**config.mk**
```make
export PLATFORM = ihp-sg13g2
export DESIGN_NAME = demux1to8_deser
export DESIGN_NICKNAME = d
export VERILOG_FILES = /design/src/rtl/demux1to8_pkg.sv /design/src/rtl/demux1to8_slot_wr.sv /design/src/rtl/demux1to8_deser.sv
export SDC_FILE = /design/constraint.sdc
export NUM_CORES = 1
export LEC_CHECK = 0
export BUFFER_PORTS_ARGS = -buffer_cell sg13g2_buf_2
export CORE_AREA = 18 18 84 87
export DETAILED_ROUTE_END_ITERATION = 7
export DIE_AREA = 0 0 102 105
export PLACE_DENSITY_LB_ADDON = 0.3
export SLEW_MARGIN = 15
export SYNTH_ARGS = -nofsm -noshare
export SYNTH_HDL_FRONTEND = slang
export SYNTH_SLANG_ARGS = --single-unit
export TNS_END_PERCENT = 50
```
**constraint.sdc**
```tcl
create_clock -name clk -period 1.2 [get_ports clk]
set_clock_uncertainty 0.1 [all_clocks]
set_input_delay 0.3 -clock clk [delete_from_list [all_inputs] [get_ports clk]]
set_output_delay 0.3 -clock clk [all_outputs]
set_load 0.03 [all_outputs]
```
**src/rtl/demux1to8_pkg.sv**
```systemverilog
// Shared definitions for the 8-slot bit-select path (transmit selector and
// receive deserialiser).
package demux1to8_pkg;

  localparam int unsigned N_SLOTS = 8;
  localparam int unsigned SEL_W   = 3;

  typedef enum logic {HUNT, ASSEMBLE} state_t;

  // Bit position of a slot within the byte: slot k -> bit k (LSB first) or bit 7-k.
  function automatic logic [SEL_W-1:0] slot_to_bit(input logic [SEL_W-1:0] slot,
                                                   input bit               lsb_first);
    return lsb_first ? slot : (SEL_W'(N_SLOTS - 1) - slot);
  endfunction

endpackage

```
**src/rtl/demux1to8_slot_wr.sv**
```systemverilog
// Combinational 1-to-8 slot decoder: writes din into the bit of the assembly
// register selected by idx when enabled.
module demux1to8_slot_wr
  import demux1to8_pkg::*;
#(
  parameter bit LSB_FIRST = 1'b1
) (
  input  logic [SEL_W-1:0]   i_idx,
  input  logic               i_din,
  input  logic               i_we,
  input  logic [N_SLOTS-1:0] i_asm,
  output logic [N_SLOTS-1:0] o_asm_next
);

  always_comb begin
    o_asm_next = i_asm;
    for (int unsigned k = 0; k < N_SLOTS; k++) begin
      if (i_we && (slot_to_bit(i_idx, LSB_FIRST) == SEL_W'(k))) begin
        o_asm_next[k] = i_din;
      end
    end
  end

endmodule

```
**src/rtl/demux1to8_deser.sv**
```systemverilog
// Serial-to-byte deserialiser: slot counter, HUNT/ASSEMBLE framing FSM,
// one-word valid/ready output buffer and sticky overrun flag.
module demux1to8_deser
  import demux1to8_pkg::*;
#(
  parameter bit LSB_FIRST    = 1'b1,
  parameter bit REQUIRE_SYNC = 1'b1
) (
  input  logic               clk,
  input  logic               rst,
  input  logic               din,
  input  logic               din_valid,
  input  logic               sync,
  input  logic               q_ready,
  input  logic               clear_ovr,
  output logic [N_SLOTS-1:0] q,
  output logic               q_valid,
  output logic [SEL_W-1:0]   sel_out,
  output logic               hunting,
  output logic               overrun
);

  localparam state_t RST_STATE = REQUIRE_SYNC ? HUNT : ASSEMBLE;

  state_t             r_state;
  state_t             w_state_next;
  logic [SEL_W-1:0]   r_idx;
  logic [N_SLOTS-1:0] r_asm;
  logic [N_SLOTS-1:0] r_q;
  logic               r_q_valid;
  logic               r_ovr;

  logic               w_accept;
  logic [SEL_W-1:0]   w_wr_idx;
  logic [N_SLOTS-1:0] w_asm_next;
  logic               w_complete;
  logic               w_can_load;

  // A sync always restarts at slot 0, so in HUNT only synced bits are accepted.
  assign w_accept   = din_valid && ((r_state == ASSEMBLE) || sync);
  assign w_wr_idx   = sync ? '0 : r_idx;
  assign w_complete = w_accept && (w_wr_idx == SEL_W'(N_SLOTS - 1));
  assign w_can_load = !r_q_valid || q_ready;

  demux1to8_slot_wr #(
    .LSB_FIRST (LSB_FIRST)
  ) u_slot_wr (
    .i_idx      (w_wr_idx),
    .i_din      (din),
    .i_we       (w_accept),
    .i_asm      (r_asm),
    .o_asm_next (w_asm_next)
  );

  always_comb begin
    w_state_next = r_state;
    if (w_accept) begin
      w_state_next = ASSEMBLE;
    end
  end

  always_ff @(posedge clk) begin
    if (rst) begin
      r_state <= RST_STATE;
    end else begin
      r_state <= w_state_next;
    end
  end

  always_ff @(posedge clk) begin
    if (rst) begin
      r_idx     <= '0;
      r_asm     <= '0;
      r_q       <= '0;
      r_q_valid <= 1'b0;
      r_ovr     <= 1'b0;
    end else begin
      if (w_accept) begin
        r_idx <= w_wr_idx + 1'b1;
        r_asm <= w_asm_next;
      end

      // Completion takes priority over a plain consume so a word arriving in
      // the same cycle as the buffer drains is loaded without a bubble.
      if (w_complete && w_can_load) begin
        r_q       <= w_asm_next;
        r_q_valid <= 1'b1;
      end else if (r_q_valid && q_ready) begin
        r_q_valid <= 1'b0;
      end

      if (w_complete && !w_can_load) begin
        r_ovr <= 1'b1;
      end else if (clear_ovr) begin
        r_ovr <= 1'b0;
      end
    end
  end

  assign q       = r_q;
  assign q_valid = r_q_valid;
  assign sel_out = r_idx;
  assign hunting = (r_state == HUNT);
  assign overrun = r_ovr;

endmodule

```
=== Yosys cells after proc, flatten, opt, wreduce, memory -nomap -nowiden ===
Cells that the tools add are included.

* Memory bits (read-only): 0
* Memories kept: 0
* Bits in latches: 0
* Word-level logic and storage cells: 47
* Output and inout bits: 14
* Bits in writable memories: 0
* Bits of input ports: 7
* Flip-flop bits (word level): 22

* Add/subtract/negate cells: 1
* Shift operators: 0
* Divide/modulo/power cells: 0
* Equality and inequality tests: 7
* Bitwise gates (word level): 1
* Multiplexer cells: 13
* $mul: 0
* $lt $le $gt $ge: 0
* Reduce and logical (&&, ||, !) cells: 19

{| class="wikitable"
|+ Operator list
! kind !! number
|-
| $eq 3x3->1 const B || 4
|-
| $logic_and 1x1->1 || 12
|-
| $mux 1 || 12
|-
| $eq 3x2->1 const B || 2
|-
| $reduce_bool 2->1 || 2
|-
| $add 3x1->3 const B || 1
|-
| $eq 3x1->1 const B || 1
|-
| $logic_not 3->1 || 1
|-
| $mux 3 || 1
|-
| $logic_not 1->1 || 2
|-
| $logic_or 1x1->1 || 2
|-
| $not 1->1 || 1
|}

=== Longest topological paths before layout ===
Gate-level depths: netlist (run 1).

* Word-level depth: 5
* Depth in mapped cells: 6
* Depth with buffers taken out: 4

=== Modules after synthesis ===
Synthesis (run 1) repeated with hierarchy kept, for this count alone.

* Cells, all modules: 118
* Area, all modules: 2175.5 µm²

{| class="wikitable"
|+ By module, submodules not included
! module !! seq. area each (µm²) !! times used !! cells an instance !! area an instance (µm²)
|-
| demux1to8_deser || 1077.8 || 1 || 99 || 1919.6
|-
| demux1to8_slot_wr || 0.0 || 1 || 19 || 255.8
|}

=== Worst setup path before layout (run 1) ===
OpenSTA, ideal clock, no wires.

* Path type: register to register
* Start point: register r_idx[1], in the netlist sel_out[1]
* End point: register r_q[3], in the netlist q[3]
* Required time: 0.972 ns
* Setup slack: 0.046 ns
* Clock period less this slack: 1.154 ns
* Buffers on the path: 0
* Library setup time: 0.128 ns
* Cell stages (with the launch flop): 5
* Arrival: 0.925 ns
* Cells stage by stage: dfrbpq_1 -> nand2_1 -> nor4_2 -> nand2_1 -> o21ai_1

* Cells in the longest elaborated chain, start to end: 4
* Elaborated cells between the ends (all ways): 7
* Classes of those cells: eq/ne (2); mux (2); reduce/logical (3)

{| class="wikitable"
|+ Ends and longest elaborated chain
! item !! line !! RTL
|-
| start: declaration || demux1to8_deser.sv:27 || <nowiki>logic [SEL_W-1:0] r_idx;</nowiki>
|-
| start signal: assignment || demux1to8_deser.sv:79 || <nowiki>r_idx <= w_wr_idx + 1'b1;</nowiki>
|-
| $mux 3 * || demux1to8_deser.sv:41 || <nowiki>assign w_wr_idx = sync ? '0 : r_idx;</nowiki>
|-
| $eq 3x2->1 or $eq 3x3->1 (tied branches) || demux1to8_slot_wr.sv:18, demux1to8_deser.sv:42 ||
|-
| $logic_and 1x1->1 (on tied branches) || demux1to8_slot_wr.sv:18, demux1to8_deser.sv:42 ||
|-
| $mux 1 or $logic_and 1x1->1 (tied branches) || demux1to8_slot_wr.sv:18, demux1to8_deser.sv:85 ||
|-
| end signal: assignment || demux1to8_deser.sv:86 || <nowiki>r_q <= w_asm_next;</nowiki>
|-
| end: declaration || demux1to8_deser.sv:29 || <nowiki>logic [N_SLOTS-1:0] r_q;</nowiki>
|}

Mark *: on every way between the ends. The rest lies on a longest branch, timed or not.
A chain may end at the register's enable or synchronous reset.

=== Worst setup path in the final report (run 1) ===
* Start point: register r_idx[0], in the netlist sel_out[0]
* End point: output sel_out[0]

{| class="wikitable"
|+ RTL lines
! item !! line !! RTL
|-
| end: declaration || demux1to8_deser.sv:18 || <nowiki>output logic [SEL_W-1:0] sel_out,</nowiki>
|}

No word-level cell between the ends.

==> metrics.csv, run 1 <==
metric,value,unit
vias_per_cell,5.01,
numCtsBuffers,5,
drt-initial-drc-count,45,
p_clk_share,19.4,%
synth_area_per_cell,16.7,um^2
critical_path_class,reg -> out,
post-route-util,51.4,%
slew_headroom,92.4,%
grt_setup_unrepaired,false,
timing.fmax,923,MHz
yosysMostFrequentCell,sg13g2_dfrbpq_1,
worst_slew_pin_slew,0.191,ns
clock_tree.root_cell,sg13g2_buf_2,
dpl_worst_slack,-0.0748,ns
max-clock-path-buffers,2,
num_tap_cells,0,
vias,836,
first_global_vias,875,
worst_hold_check_path_type,in -> reg,
clk-insertion-delay-late,0.19,ns
synthToLayoutAreaGrowth,24.3,%
synth_top_area_share,55.6,%
synth-compound-area-share,10.6,%
io-pin-count,21,
worst_path_maximum_fanout,7,
fraction_of_the_yosys_area_taken_by_sequential_cells,55.6,%
ys_top_cells_by_area,"sg13g2_dfrbpq_1 (56%), sg13g2_nand2_1 (7.1%), sg13g2_a21oi_1 (5.9%)",
fp.dieArea,10700,um^2
p_sw,0.199,mW
finish.cell_count_without_fillers,167,
die-width,102,um
power_frac_seq,75.4,%
synthMuxAreaShare,3.93,%
netlist-cell-type-count,22,
routedLengthmetal2,1650,um
metal3_length,1360,um
global_route.usage.total,4.57,%
netlist_instances,111,
post_synth_most_frequent_cells,"sg13g2_dfrbpq_1 (21), sg13g2_nand2_1 (18), sg13g2_a21oi_1 (12), sg13g2_nor2_1 (8), sg13g2_nor3_1 (8)",
start_util,41.3,%
result_of_the_run,finished clean,
initial_antenna_violation_count,0,
leakage_power,142,nW
tritoncts_clock_tree,done,
critical_path.startpoint_type,register,
ys_ff_latch,21,
synth_simple_gate_area_share,26.3,%
final.min_clock_period,1.08,ns
numClockSinks,21,
p_int,1.06,mW
fraction_of_power_spent_switching_nets,15.8,%
metal4WireLength,50,um
antennaDiodeCount,0,
place_congestion,0.473,
core_area,4470,um^2
setup_ws,0.116,ns
setup_viol,0,
drc,0,
worstPathArrival,0.68,ns
worst_setup_hold_path_clk_slew,0.06,ns
yosys_most_used_dff,sg13g2_dfrbpq_1,
first_pass_grt_wire_length,5160,um
row_count,18,
htree_num_levels,2,
routed_wl,3060,um
crit_required,0.80,ns
share_of_total_power_in_combinational_logic,5.2,%
dominant_combinational_cell_family_by_area_after_synthesis,simple AND/OR/NAND/NOR gates,
overflow,0,
total_count_of_max_transition_violations_in_the_final_report,0,
maximum_number_of_pins_on_one_net_before_global_route_repair,9,
yosysWarningCount,1,
post-dp-hpwl,2420,um
vdd_drop_max,7210,uV
endpoint_kind,output pin,
cap_viol_max_count,0,
yosys.area.top_type,sg13g2_dfrbpq_1,
drive_above_1_share,19.2,%
placement.io_buffers,20,
drv_fanout,0,
route.detailed.wl_per_inst,18.3,um
fin_crit_sh,90.3,%
dieHeight,105,um
placed_cells,159,
netlist_area,1850,um^2
worst-r2r-cell-count,4,
synthesized_area_fraction_occupied_by_xor_and_xnor_cells,0,%
antenna_violating_nets_post_route,0,
hold_violations,0,
nNetsFinal,173,
post_cts.repair.setup_buffers,0,
cellPowerDensity,549,nW/um^2
drtPass1Iterations,4,
worst_hold_path.num_cells,2,
-- worst paths after layout --
check / endpoint / slack, ns / start
max reg2reg: r_asm[3] / 0.14 / r_state
max: sel_out[0] / 0.12 / sel_out[0]
min: sel_out[2] / 0.18 / rst
min reg2reg: q[7] / 0.19 / q[7]
-- cell type report --
cell class              instances  area [um^2]
fillers                       268         2180
flip-flops and latches         21         1030
multi-input cells              81          762
repair buffers                 32          270
tie cells                      21          152
clock buffers                   5         45.4
inverters                       4         21.8
clock inverters                 3         16.3
-- stage by stage --
step	TNS, ns	hold WS (ns)	power, mW	instance area (um^2)
after floorplan	0	0.176	1.01	1990
after global placement	-0.258	0.179	1.03	2230
after detailed placement	-0.574	0.182	1.04	2230
after CTS	0	0.180	1.27	2290
after global routing	0	0.172	1.31	2300
final	0	0.185	1.26	2300
-- critical path, cell delays in order (launching register included) --
cell	delay (ns)
sg13g2_dfrbpq_1	0.20
sg13g2_buf_1	0.14
sg13g2_buf_2	0.15
-- kinds of logic (layout without fill, tap and decap cells) --
group	count (synthesis)	in the layout
other	1	21
buffers and inverters	8	44
multiplexers	4	4
AO/OA/AOI/OAI	21	21
flip-flops	21	21
AND/OR/NAND/NOR	56	56
-- state kept, by name, indices dropped and copies added, names as in the netlist --
name	flops
r_state	1
q	8
q_valid	1
sel_out	3
overrun	1
r_asm	7
-- metal layers --
layer | vias to the layer above | GRT usage (%) | part of all wire [%]
Metal5 | - | 0 | 0
Metal4 | 0 | 0 | 1.6
Metal3 | 10 | 7.05 | 44
Metal2 | 349 | 12.0 | 54
Metal1 | 477 | - | -
-- timing repair --
action | 4_1_cts | 5_1_grt
endpoints found under the hold margin | 0 | 0
endpoints found under the setup margin | 0 | 8
hold buffers | 0 | 0
resized for setup | 0 | 3
-- cells in the final DEF (no fill, tap or decap), drive strengths merged, types with 7 or more instances in the layout --
cell / synthesis / layout
buf: 4 / 37
tiehi: 1 / 21
dfrbpq: 21 / 21
nand2: 18 / 18
a21oi: 12 / 12
nor3: 8 / 8
nor2: 8 / 8
inv: 4 / 7
nand2b: 7 / 7
o21ai: 7 / 7
-- power groups by stage --
stage               Clock, mW  Sequential, mW  Combinational (mW)
floorplan                   0           0.972              0.0372
global placement            0           0.968              0.0646
detailed placement          0           0.969              0.0662
CTS                     0.254           0.950              0.0666
global route            0.283           0.949              0.0757
finish                  0.244           0.951              0.0662
(Power assumes the default switching activity.)
==> run 2: changes to the inputs <==
--- a/config.mk
+++ b/config.mk
@@ -6,9 +6,11 @@
 export NUM_CORES = 1
 export LEC_CHECK = 0
 export BUFFER_PORTS_ARGS = -buffer_cell sg13g2_buf_2
-export CORE_AREA = 18 18 84 87
+export CELL_PAD_IN_SITES_DETAIL_PLACEMENT = 1
+export CELL_PAD_IN_SITES_GLOBAL_PLACEMENT = 2
+export CORE_AREA = 18 18 96 99
 export DETAILED_ROUTE_END_ITERATION = 7
-export DIE_AREA = 0 0 102 105
+export DIE_AREA = 0 0 114 117
 export PLACE_DENSITY_LB_ADDON = 0.3
 export SLEW_MARGIN = 15
 export SYNTH_ARGS = -nofsm -noshare
==> run 2 against run 1 <==
  * Non-clock buffer count decreased by 1
  * Flip-flop and latch count unchanged
  * First-iteration DRC count up 49%
  * Setup slack worse by 0.0096 ns
  * Critical endpoint is now r_asm[2]
  * Highest routed layer is now Metal3
  * Maximum frequency down 0.88%
  * Clock power increased by 32%
  * Combinational power is 3% lower
  * Core utilization shrank 14 points
  * Hold slack worse by 0.0036 ns
  * Global-route usage decreased by 0.71 points
  * Total power increased by 6.7%
==> metrics.csv, run 2 (synthesized netlist as in run 1, its figures left out) <==
metric,value,unit,change
max-clock-path-buffers,2,,unchanged
initial_antenna_violation_count,0,,unchanged
core_area,6170,um^2,+38%
total_count_of_max_transition_violations_in_the_final_report,0,,unchanged
final.min_clock_period,1.09,ns,+0.00962 ns
vias_per_cell,4.90,,-2.0%
layout.filler_cells,475,,+77%
critical_path.top_delay_family,simple AND/OR/NAND/NOR gates,,
die-width,114,um,+12%
post_cts.repair.setup_buffers,0,,unchanged
antenna_violating_nets_post_route,0,,unchanged
fraction_of_power_spent_switching_nets,15.5,%,-0.31 points
maximum_number_of_pins_on_one_net_before_global_route_repair,9,,unchanged
post-dp-hpwl,2740,um,+13%
largest_reg_flops,8,,unchanged
metal4WireLength,0,um,-100%
routedLengthmetal2,1990,um,+20%
drt-initial-drc-count,67,,+49%
p_clk_share,23.9,%,+4.5 points
worst_hold_path.num_cells,2,,unchanged
num_tap_cells,0,,unchanged
timing.rr.start,r_state,,
drtPass1Iterations,4,,unchanged
worstPathCellList,buf_2 -> nand2b_1 -> buf_1 -> nor3_1 -> mux2_1 -> and2_1,,
placed_cells,158,,-0.63%
grt_setup_unrepaired,false,,
worst-r2r-cell-count,5,,+1
routed_wl,3420,um,+12%
numCtsBuffers,5,,unchanged
first_pass_grt_wire_length,5640,um,+9.3%
worst_hold_check_path_type,in -> reg,,
drv_fanout,0,,unchanged
row_count,21,,+3
setup_ws,0.107,ns,-0.00962 ns
path_buf_inv,2,,unchanged
result_of_the_run,finished clean,,
post_cts.resized_instances,0,,unchanged
cap_viol_max_count,0,,unchanged
slew_headroom,91.9,%,-0.47 points
nNetsFinal,172,,-0.58%
worstPathArrival,1.07,ns,+0.39 ns
r2r-end,q[3],,
antennaDiodeCount,0,,unchanged
delay_of_the_slowest_cell_on_the_worst_path,0.19,ns,about the same
route.detailed.wl_per_inst,20.6,um,+12%
first_global_vias,914,,+4.5%
critical_path_class,in -> reg,,
min_to,r_asm[5],,
clk-insertion-delay-late,0.19,ns,about the same
global_route.usage.total,3.86,%,-0.71 points
final.hold.worst_slack,0.181,ns,-0.00362 ns
share_of_total_power_in_combinational_logic,4.8,%,-0.4 points
final_design_area_no_fill,2330,um^2,+1.2%
post-route-util,37.7,%,-14 points
hold_path.startpoint,rst,,
p_sw,0.209,mW,+4.6%
cts_hold_buffers,0,,unchanged
endpoint_kind,register,,
clock_tree.root_cell,sg13g2_buf_4,,
crit_slowest_cell,sg13g2_nand2b_1,,
most-common-layout-cells,"sg13g2_buf_2 (21), sg13g2_tiehi (21), sg13g2_dfrbpq_1 (20)",,
sequential_cell_area,1030,um^2,unchanged
multi_input_comb_area,769,um^2,+0.95%
worst_slew_pin_slew,0.203,ns,+0.0117 ns
start_util,30.0,%,-11 points
timing.fmax,915,MHz,-0.88%
numClockSinks,21,,unchanged
htree_num_levels,2,,unchanged
fin_crit_sh,91.1,%,+0.80 points
fp.dieArea,13300,um^2,+25%
metal3_length,1430,um,+5.2%
crit_required,1.18,ns,+0.38 ns
leakage_power,228,nW,+60%
io-pin-count,21,,unchanged
drive_above_1_share,19.9,%,+0.72 points
critical_path.startpoint_type,input port,,
vdd_drop_max,3850,uV,-47%
dieHeight,117,um,+11%
worst_path_maximum_fanout,6,,-1
p_int,1.14,mW,+7.1%
vias,814,,-2.6%
dpl_cell_area,2220,um^2,-0.33%
power_frac_seq,71.3,%,-4.1 points
placement.io_buffers,20,,unchanged
critical_path.startpoint,sync,,
finish.cell_count_without_fillers,166,,-0.60%
hold_violations,0,,unchanged
synthToLayoutAreaGrowth,25.8,%,
worst_setup_hold_path_clk_slew,0.04,ns,-0.02 ns
cellPowerDensity,579,nW/um^2,+5.5%
tritoncts_clock_tree,done,,
ff2ff_setup_slack,0.15,ns,about the same
place_congestion,0.471,,-0.25%
drc,0,,unchanged
dpl_worst_slack,-0.0709,ns,+0.00383 ns
setup_viol,0,,unchanged
overflow,0,,unchanged
-- run 2: area by class of cell --
type | instances | share of cell area (%)
Clock buffer | 5 | 3.12
Clock inverter | 3 | 0.702
Inverter | 4 | 0.936
Multi-Input combinational cell | 81 | 33.1
Sequential cell | 21 | 44.3
Tie cell | 21 | 6.55
Timing Repair Buffer | 31 | 11.3
-- run 2: metal layers --
layer | global-route usage (%) | vias to the layer above | share of wire [%]
Metal5 | 0 | - | 0
Metal4 | 0 | 0 | 0
Metal3 | 6.14 | 0 | 42
Metal2 | 9.60 | 339 | 58
Metal1 | - | 475 | -
-- run 2: power by group through the flow --
stage	Combinational [mW]	Clock [mW]	Sequential (mW)
2_1_floorplan	0.0372	0	0.972
3_3_place_gp	0.0629	0	0.971
3_5_place_dp	0.0641	0	0.971
4_1_cts	0.0643	0.338	0.958
5_1_grt	0.0738	0.365	0.960
6_report	0.0643	0.322	0.961
-- run 2: how the worst max path moves through the flow --
stage	end	slack, ns	cells after the start
3_5_place_dp	q[0]	-0.07	6
5_1_grt	q[0]	0.01	5
4_1_cts	q[0]	0.03	5
6_report	r_asm[2]	0.11	6
3_3_place_gp	q[3]	-0.04	6
2_1_floorplan	q[3]	0.05	4
-- run 2: through the flow --
| stage | power (mW) | TNS, ns |
|---|---|---|
| 2_1_floorplan | 1.01 | 0 |
| 3_3_place_gp | 1.03 | -0.356 |
| 3_5_place_dp | 1.04 | -0.780 |
| 4_1_cts | 1.36 | 0 |
| 5_1_grt | 1.40 | 0 |
| 6_report | 1.35 | 0 |
-- run 2: worst reg2reg max path, stage delays in order, from the launching register on --
cell and delay [ns]:
sg13g2_dfrbpq_1 0.26, sg13g2_nand2b_1 0.17, sg13g2_nor3_2 0.15, sg13g2_buf_1 0.12
sg13g2_nand2b_1 0.08, sg13g2_o21ai_1 0.06
==> run 3: changes to the inputs <==
--- a/config.mk
+++ b/config.mk
@@ -6,11 +6,12 @@
 export NUM_CORES = 1
 export LEC_CHECK = 0
 export BUFFER_PORTS_ARGS = -buffer_cell sg13g2_buf_2
+export CAP_MARGIN = 20
 export CELL_PAD_IN_SITES_DETAIL_PLACEMENT = 1
 export CELL_PAD_IN_SITES_GLOBAL_PLACEMENT = 2
-export CORE_AREA = 18 18 96 99
+export CORE_AREA = 18 18 104 90
 export DETAILED_ROUTE_END_ITERATION = 7
-export DIE_AREA = 0 0 114 117
+export DIE_AREA = 0 0 122 108
 export PLACE_DENSITY_LB_ADDON = 0.3
 export SLEW_MARGIN = 15
 export SYNTH_ARGS = -nofsm -noshare
==> run 3 against run 2 <==
  * Total power up 0.97%
  * Hold slack worse by 0.032 ns
  * First-iteration DRC count up 10%
  * Wire length up 3.6%
  * Core utilization up 2.4 points
  * Setup slack better by 0.011 ns
  * Via count up 3.8%
  * Critical path type is now reg -> out
==> metrics.csv, run 3 (synthesized netlist as in run 1, its figures left out) <==
metric,value,unit,change
post_cts.resized_instances,0,,unchanged
r2r-end,r_asm[3],,
final.min_clock_period,1.08,ns,-0.0108 ns
cp.depth,2,,-4
synthToLayoutAreaGrowth,26.1,%,
max-clock-path-buffers,2,,unchanged
cap_viol_max_count,0,,unchanged
num_tap_cells,0,,unchanged
dieHeight,108,um,-7.7%
numCtsBuffers,5,,unchanged
setup_viol,0,,unchanged
post_cts.repair.setup_buffers,0,,unchanged
place_congestion,0.489,,+3.7%
crit_required,0.80,ns,-0.38 ns
vias_per_cell,5.06,,+3.2%
post-dp-hpwl,2820,um,+2.9%
cellPowerDensity,583,nW/um^2,+0.73%
core_area,5810,um^2,-5.8%
vias,845,,+3.8%
power_frac_seq,70.4,%,-0.9 points
ff2ff_setup_slack,0.12,ns,-0.03 ns
drt-initial-drc-count,74,,+10%
layout.filler_cells,433,,-8.8%
final_design_area_no_fill,2330,um^2,+0.23%
worst_path_maximum_fanout,5,,-1
critical_path.top_delay_family,buffers and inverters,,
worst-r2r-cell-count,4,,-1
routed_wl,3540,um,+3.6%
worst_setup_hold_path_clk_slew,0.05,ns,about the same
result_of_the_run,finished clean,,
final.hold.worst_slack,0.149,ns,-0.0317 ns
drv_fanout,0,,unchanged
totalPowerFinal,1.36,mW,+0.97%
row_count,18,,-14%
share_of_total_power_in_combinational_logic,5.1,%,+0.3 points
critical_path.startpoint_type,register,,
global_route.usage.total,3.95,%,+0.094 points
drtPass1Iterations,4,,unchanged
vdd_drop_max,5380,uV,+40%
p_int,1.14,mW,about the same
most-common-layout-cells,"sg13g2_buf_2 (21), sg13g2_dfrbpq_1 (21), sg13g2_tiehi (21)",,
placement.io_buffers,20,,unchanged
antennaDiodeCount,0,,unchanged
timing.fmax,924,MHz,+0.99%
overflow,0,,unchanged
endpoint_kind,output pin,,
die-width,122,um,+7.0%
path_buf_inv,2,,unchanged
slew_headroom,92.5,%,+0.58 points
finish.cell_count_without_fillers,167,,+0.60%
placed_cells,159,,+0.63%
worst_slew_pin_slew,0.188,ns,-0.0146 ns
nNetsFinal,173,,+0.58%
maximum_number_of_pins_on_one_net_before_global_route_repair,9,,unchanged
first_pass_grt_wire_length,5750,um,+1.8%
route.detailed.wl_per_inst,21.2,um,+2.9%
hold_path.startpoint,rst,,
total_count_of_max_transition_violations_in_the_final_report,0,,unchanged
antenna_violating_nets_post_route,0,,unchanged
fp.dieArea,13200,um^2,-1.2%
io-pin-count,21,,unchanged
crit_slowest_cell,sg13g2_dfrbpq_1,,
hold_violations,0,,unchanged
numClockSinks,21,,unchanged
worstPathCellList,buf_1 -> buf_2,,
critical_path_class,reg -> out,,
tritoncts_clock_tree,done,,
min_to,q[0],,
dpl_cell_area,2240,um^2,+0.65%
clock_tree.root_cell,sg13g2_buf_4,,
fin_crit_sh,90.2,%,-0.90 points
p_clk_share,24.5,%,+0.6 points
cts_hold_buffers,0,,unchanged
drc,0,,unchanged
largest_reg_flops,8,,unchanged
start_util,31.8,%,+1.9 points
drive_above_1_share,19.2,%,-0.72 points
fraction_of_power_spent_switching_nets,16.2,%,+0.74 points
delay_of_the_slowest_cell_on_the_worst_path,0.23,ns,+0.04 ns
worstPathArrival,0.68,ns,-0.39 ns
htree_num_levels,2,,unchanged
leakage_power,208,nW,-8.6%
clk-insertion-delay-late,0.19,ns,about the same
p_sw,0.221,mW,+5.8%
worst_hold_path.num_cells,2,,unchanged
initial_antenna_violation_count,0,,unchanged
totalNegativeSetupSlack,0,ns,unchanged
worst_hold_check_path_type,in -> reg,,
first_global_vias,937,,+2.5%
timing.rr.start,r_state,,
run 3: cell types whose count changed in the layout (fill, tap and decap cells not counted), sizes merged:
cell	previous run	this run
buf	36	37
run 3: power by group through the flow:
stage                     logic [mW]  registers [mW]  clock network (mW)
final                         0.0689           0.958               0.333
after global routing          0.0773           0.957               0.377
after global placement        0.0664           0.970                   0
after CTS                     0.0684           0.956               0.351
after detailed placement      0.0683           0.970                   0
after floorplan               0.0372           0.972                   0
run 3: area by class of cell:
class / instances / area, um^2 / share of cell area [%]
Clock buffer: 5 / 72.6 / 3.11
Clock inverter: 3 / 16.3 / 0.700
Inverter: 4 / 21.8 / 0.934
Multi-Input combinational cell: 81 / 762 / 32.7
Sequential cell: 21 / 1030 / 44.1
Tie cell: 21 / 152 / 6.54
Timing Repair Buffer: 32 / 278 / 11.9
run 3: stage by stage:
stage          worst slack, ns  util [%]
2_1_floorplan           0.0464         -
3_3_place_gp           -0.0269      38.5
3_5_place_dp           -0.0247      38.5
4_1_cts                 0.0703      40.0
5_1_grt              -0.000191      40.1
6_report                 0.118      40.1
run 3: worst max path at each step:
stage	startpoint	end
floorplan	sel_out[1]	q[3]
global placement	sync	q[7]
detailed placement	sync	q[2]
CTS	sel_out[1]	q[1]
global route	sel_out[1]	q[1]
finish	sel_out[0]	sel_out[0]
run 3: per-layer routing:
layer / share of wire, % / wire length, um / vias up / track usage (%)
Metal1: - / - / 478 / -
Metal4: 0.37 / 13 / 0 / 0
Metal5: 0 / 0 / - / 0
Metal2: 55 / 1960 / 363 / 9.63
Metal3: 44 / 1570 / 4 / 6.43
run 3: worst register-to-register path: cells and delay by family (launching register included):
kind	cells	stage delay, ns
and+or+nand+nor	3	0.41
DFF	1	0.26
muxes	1	0.20
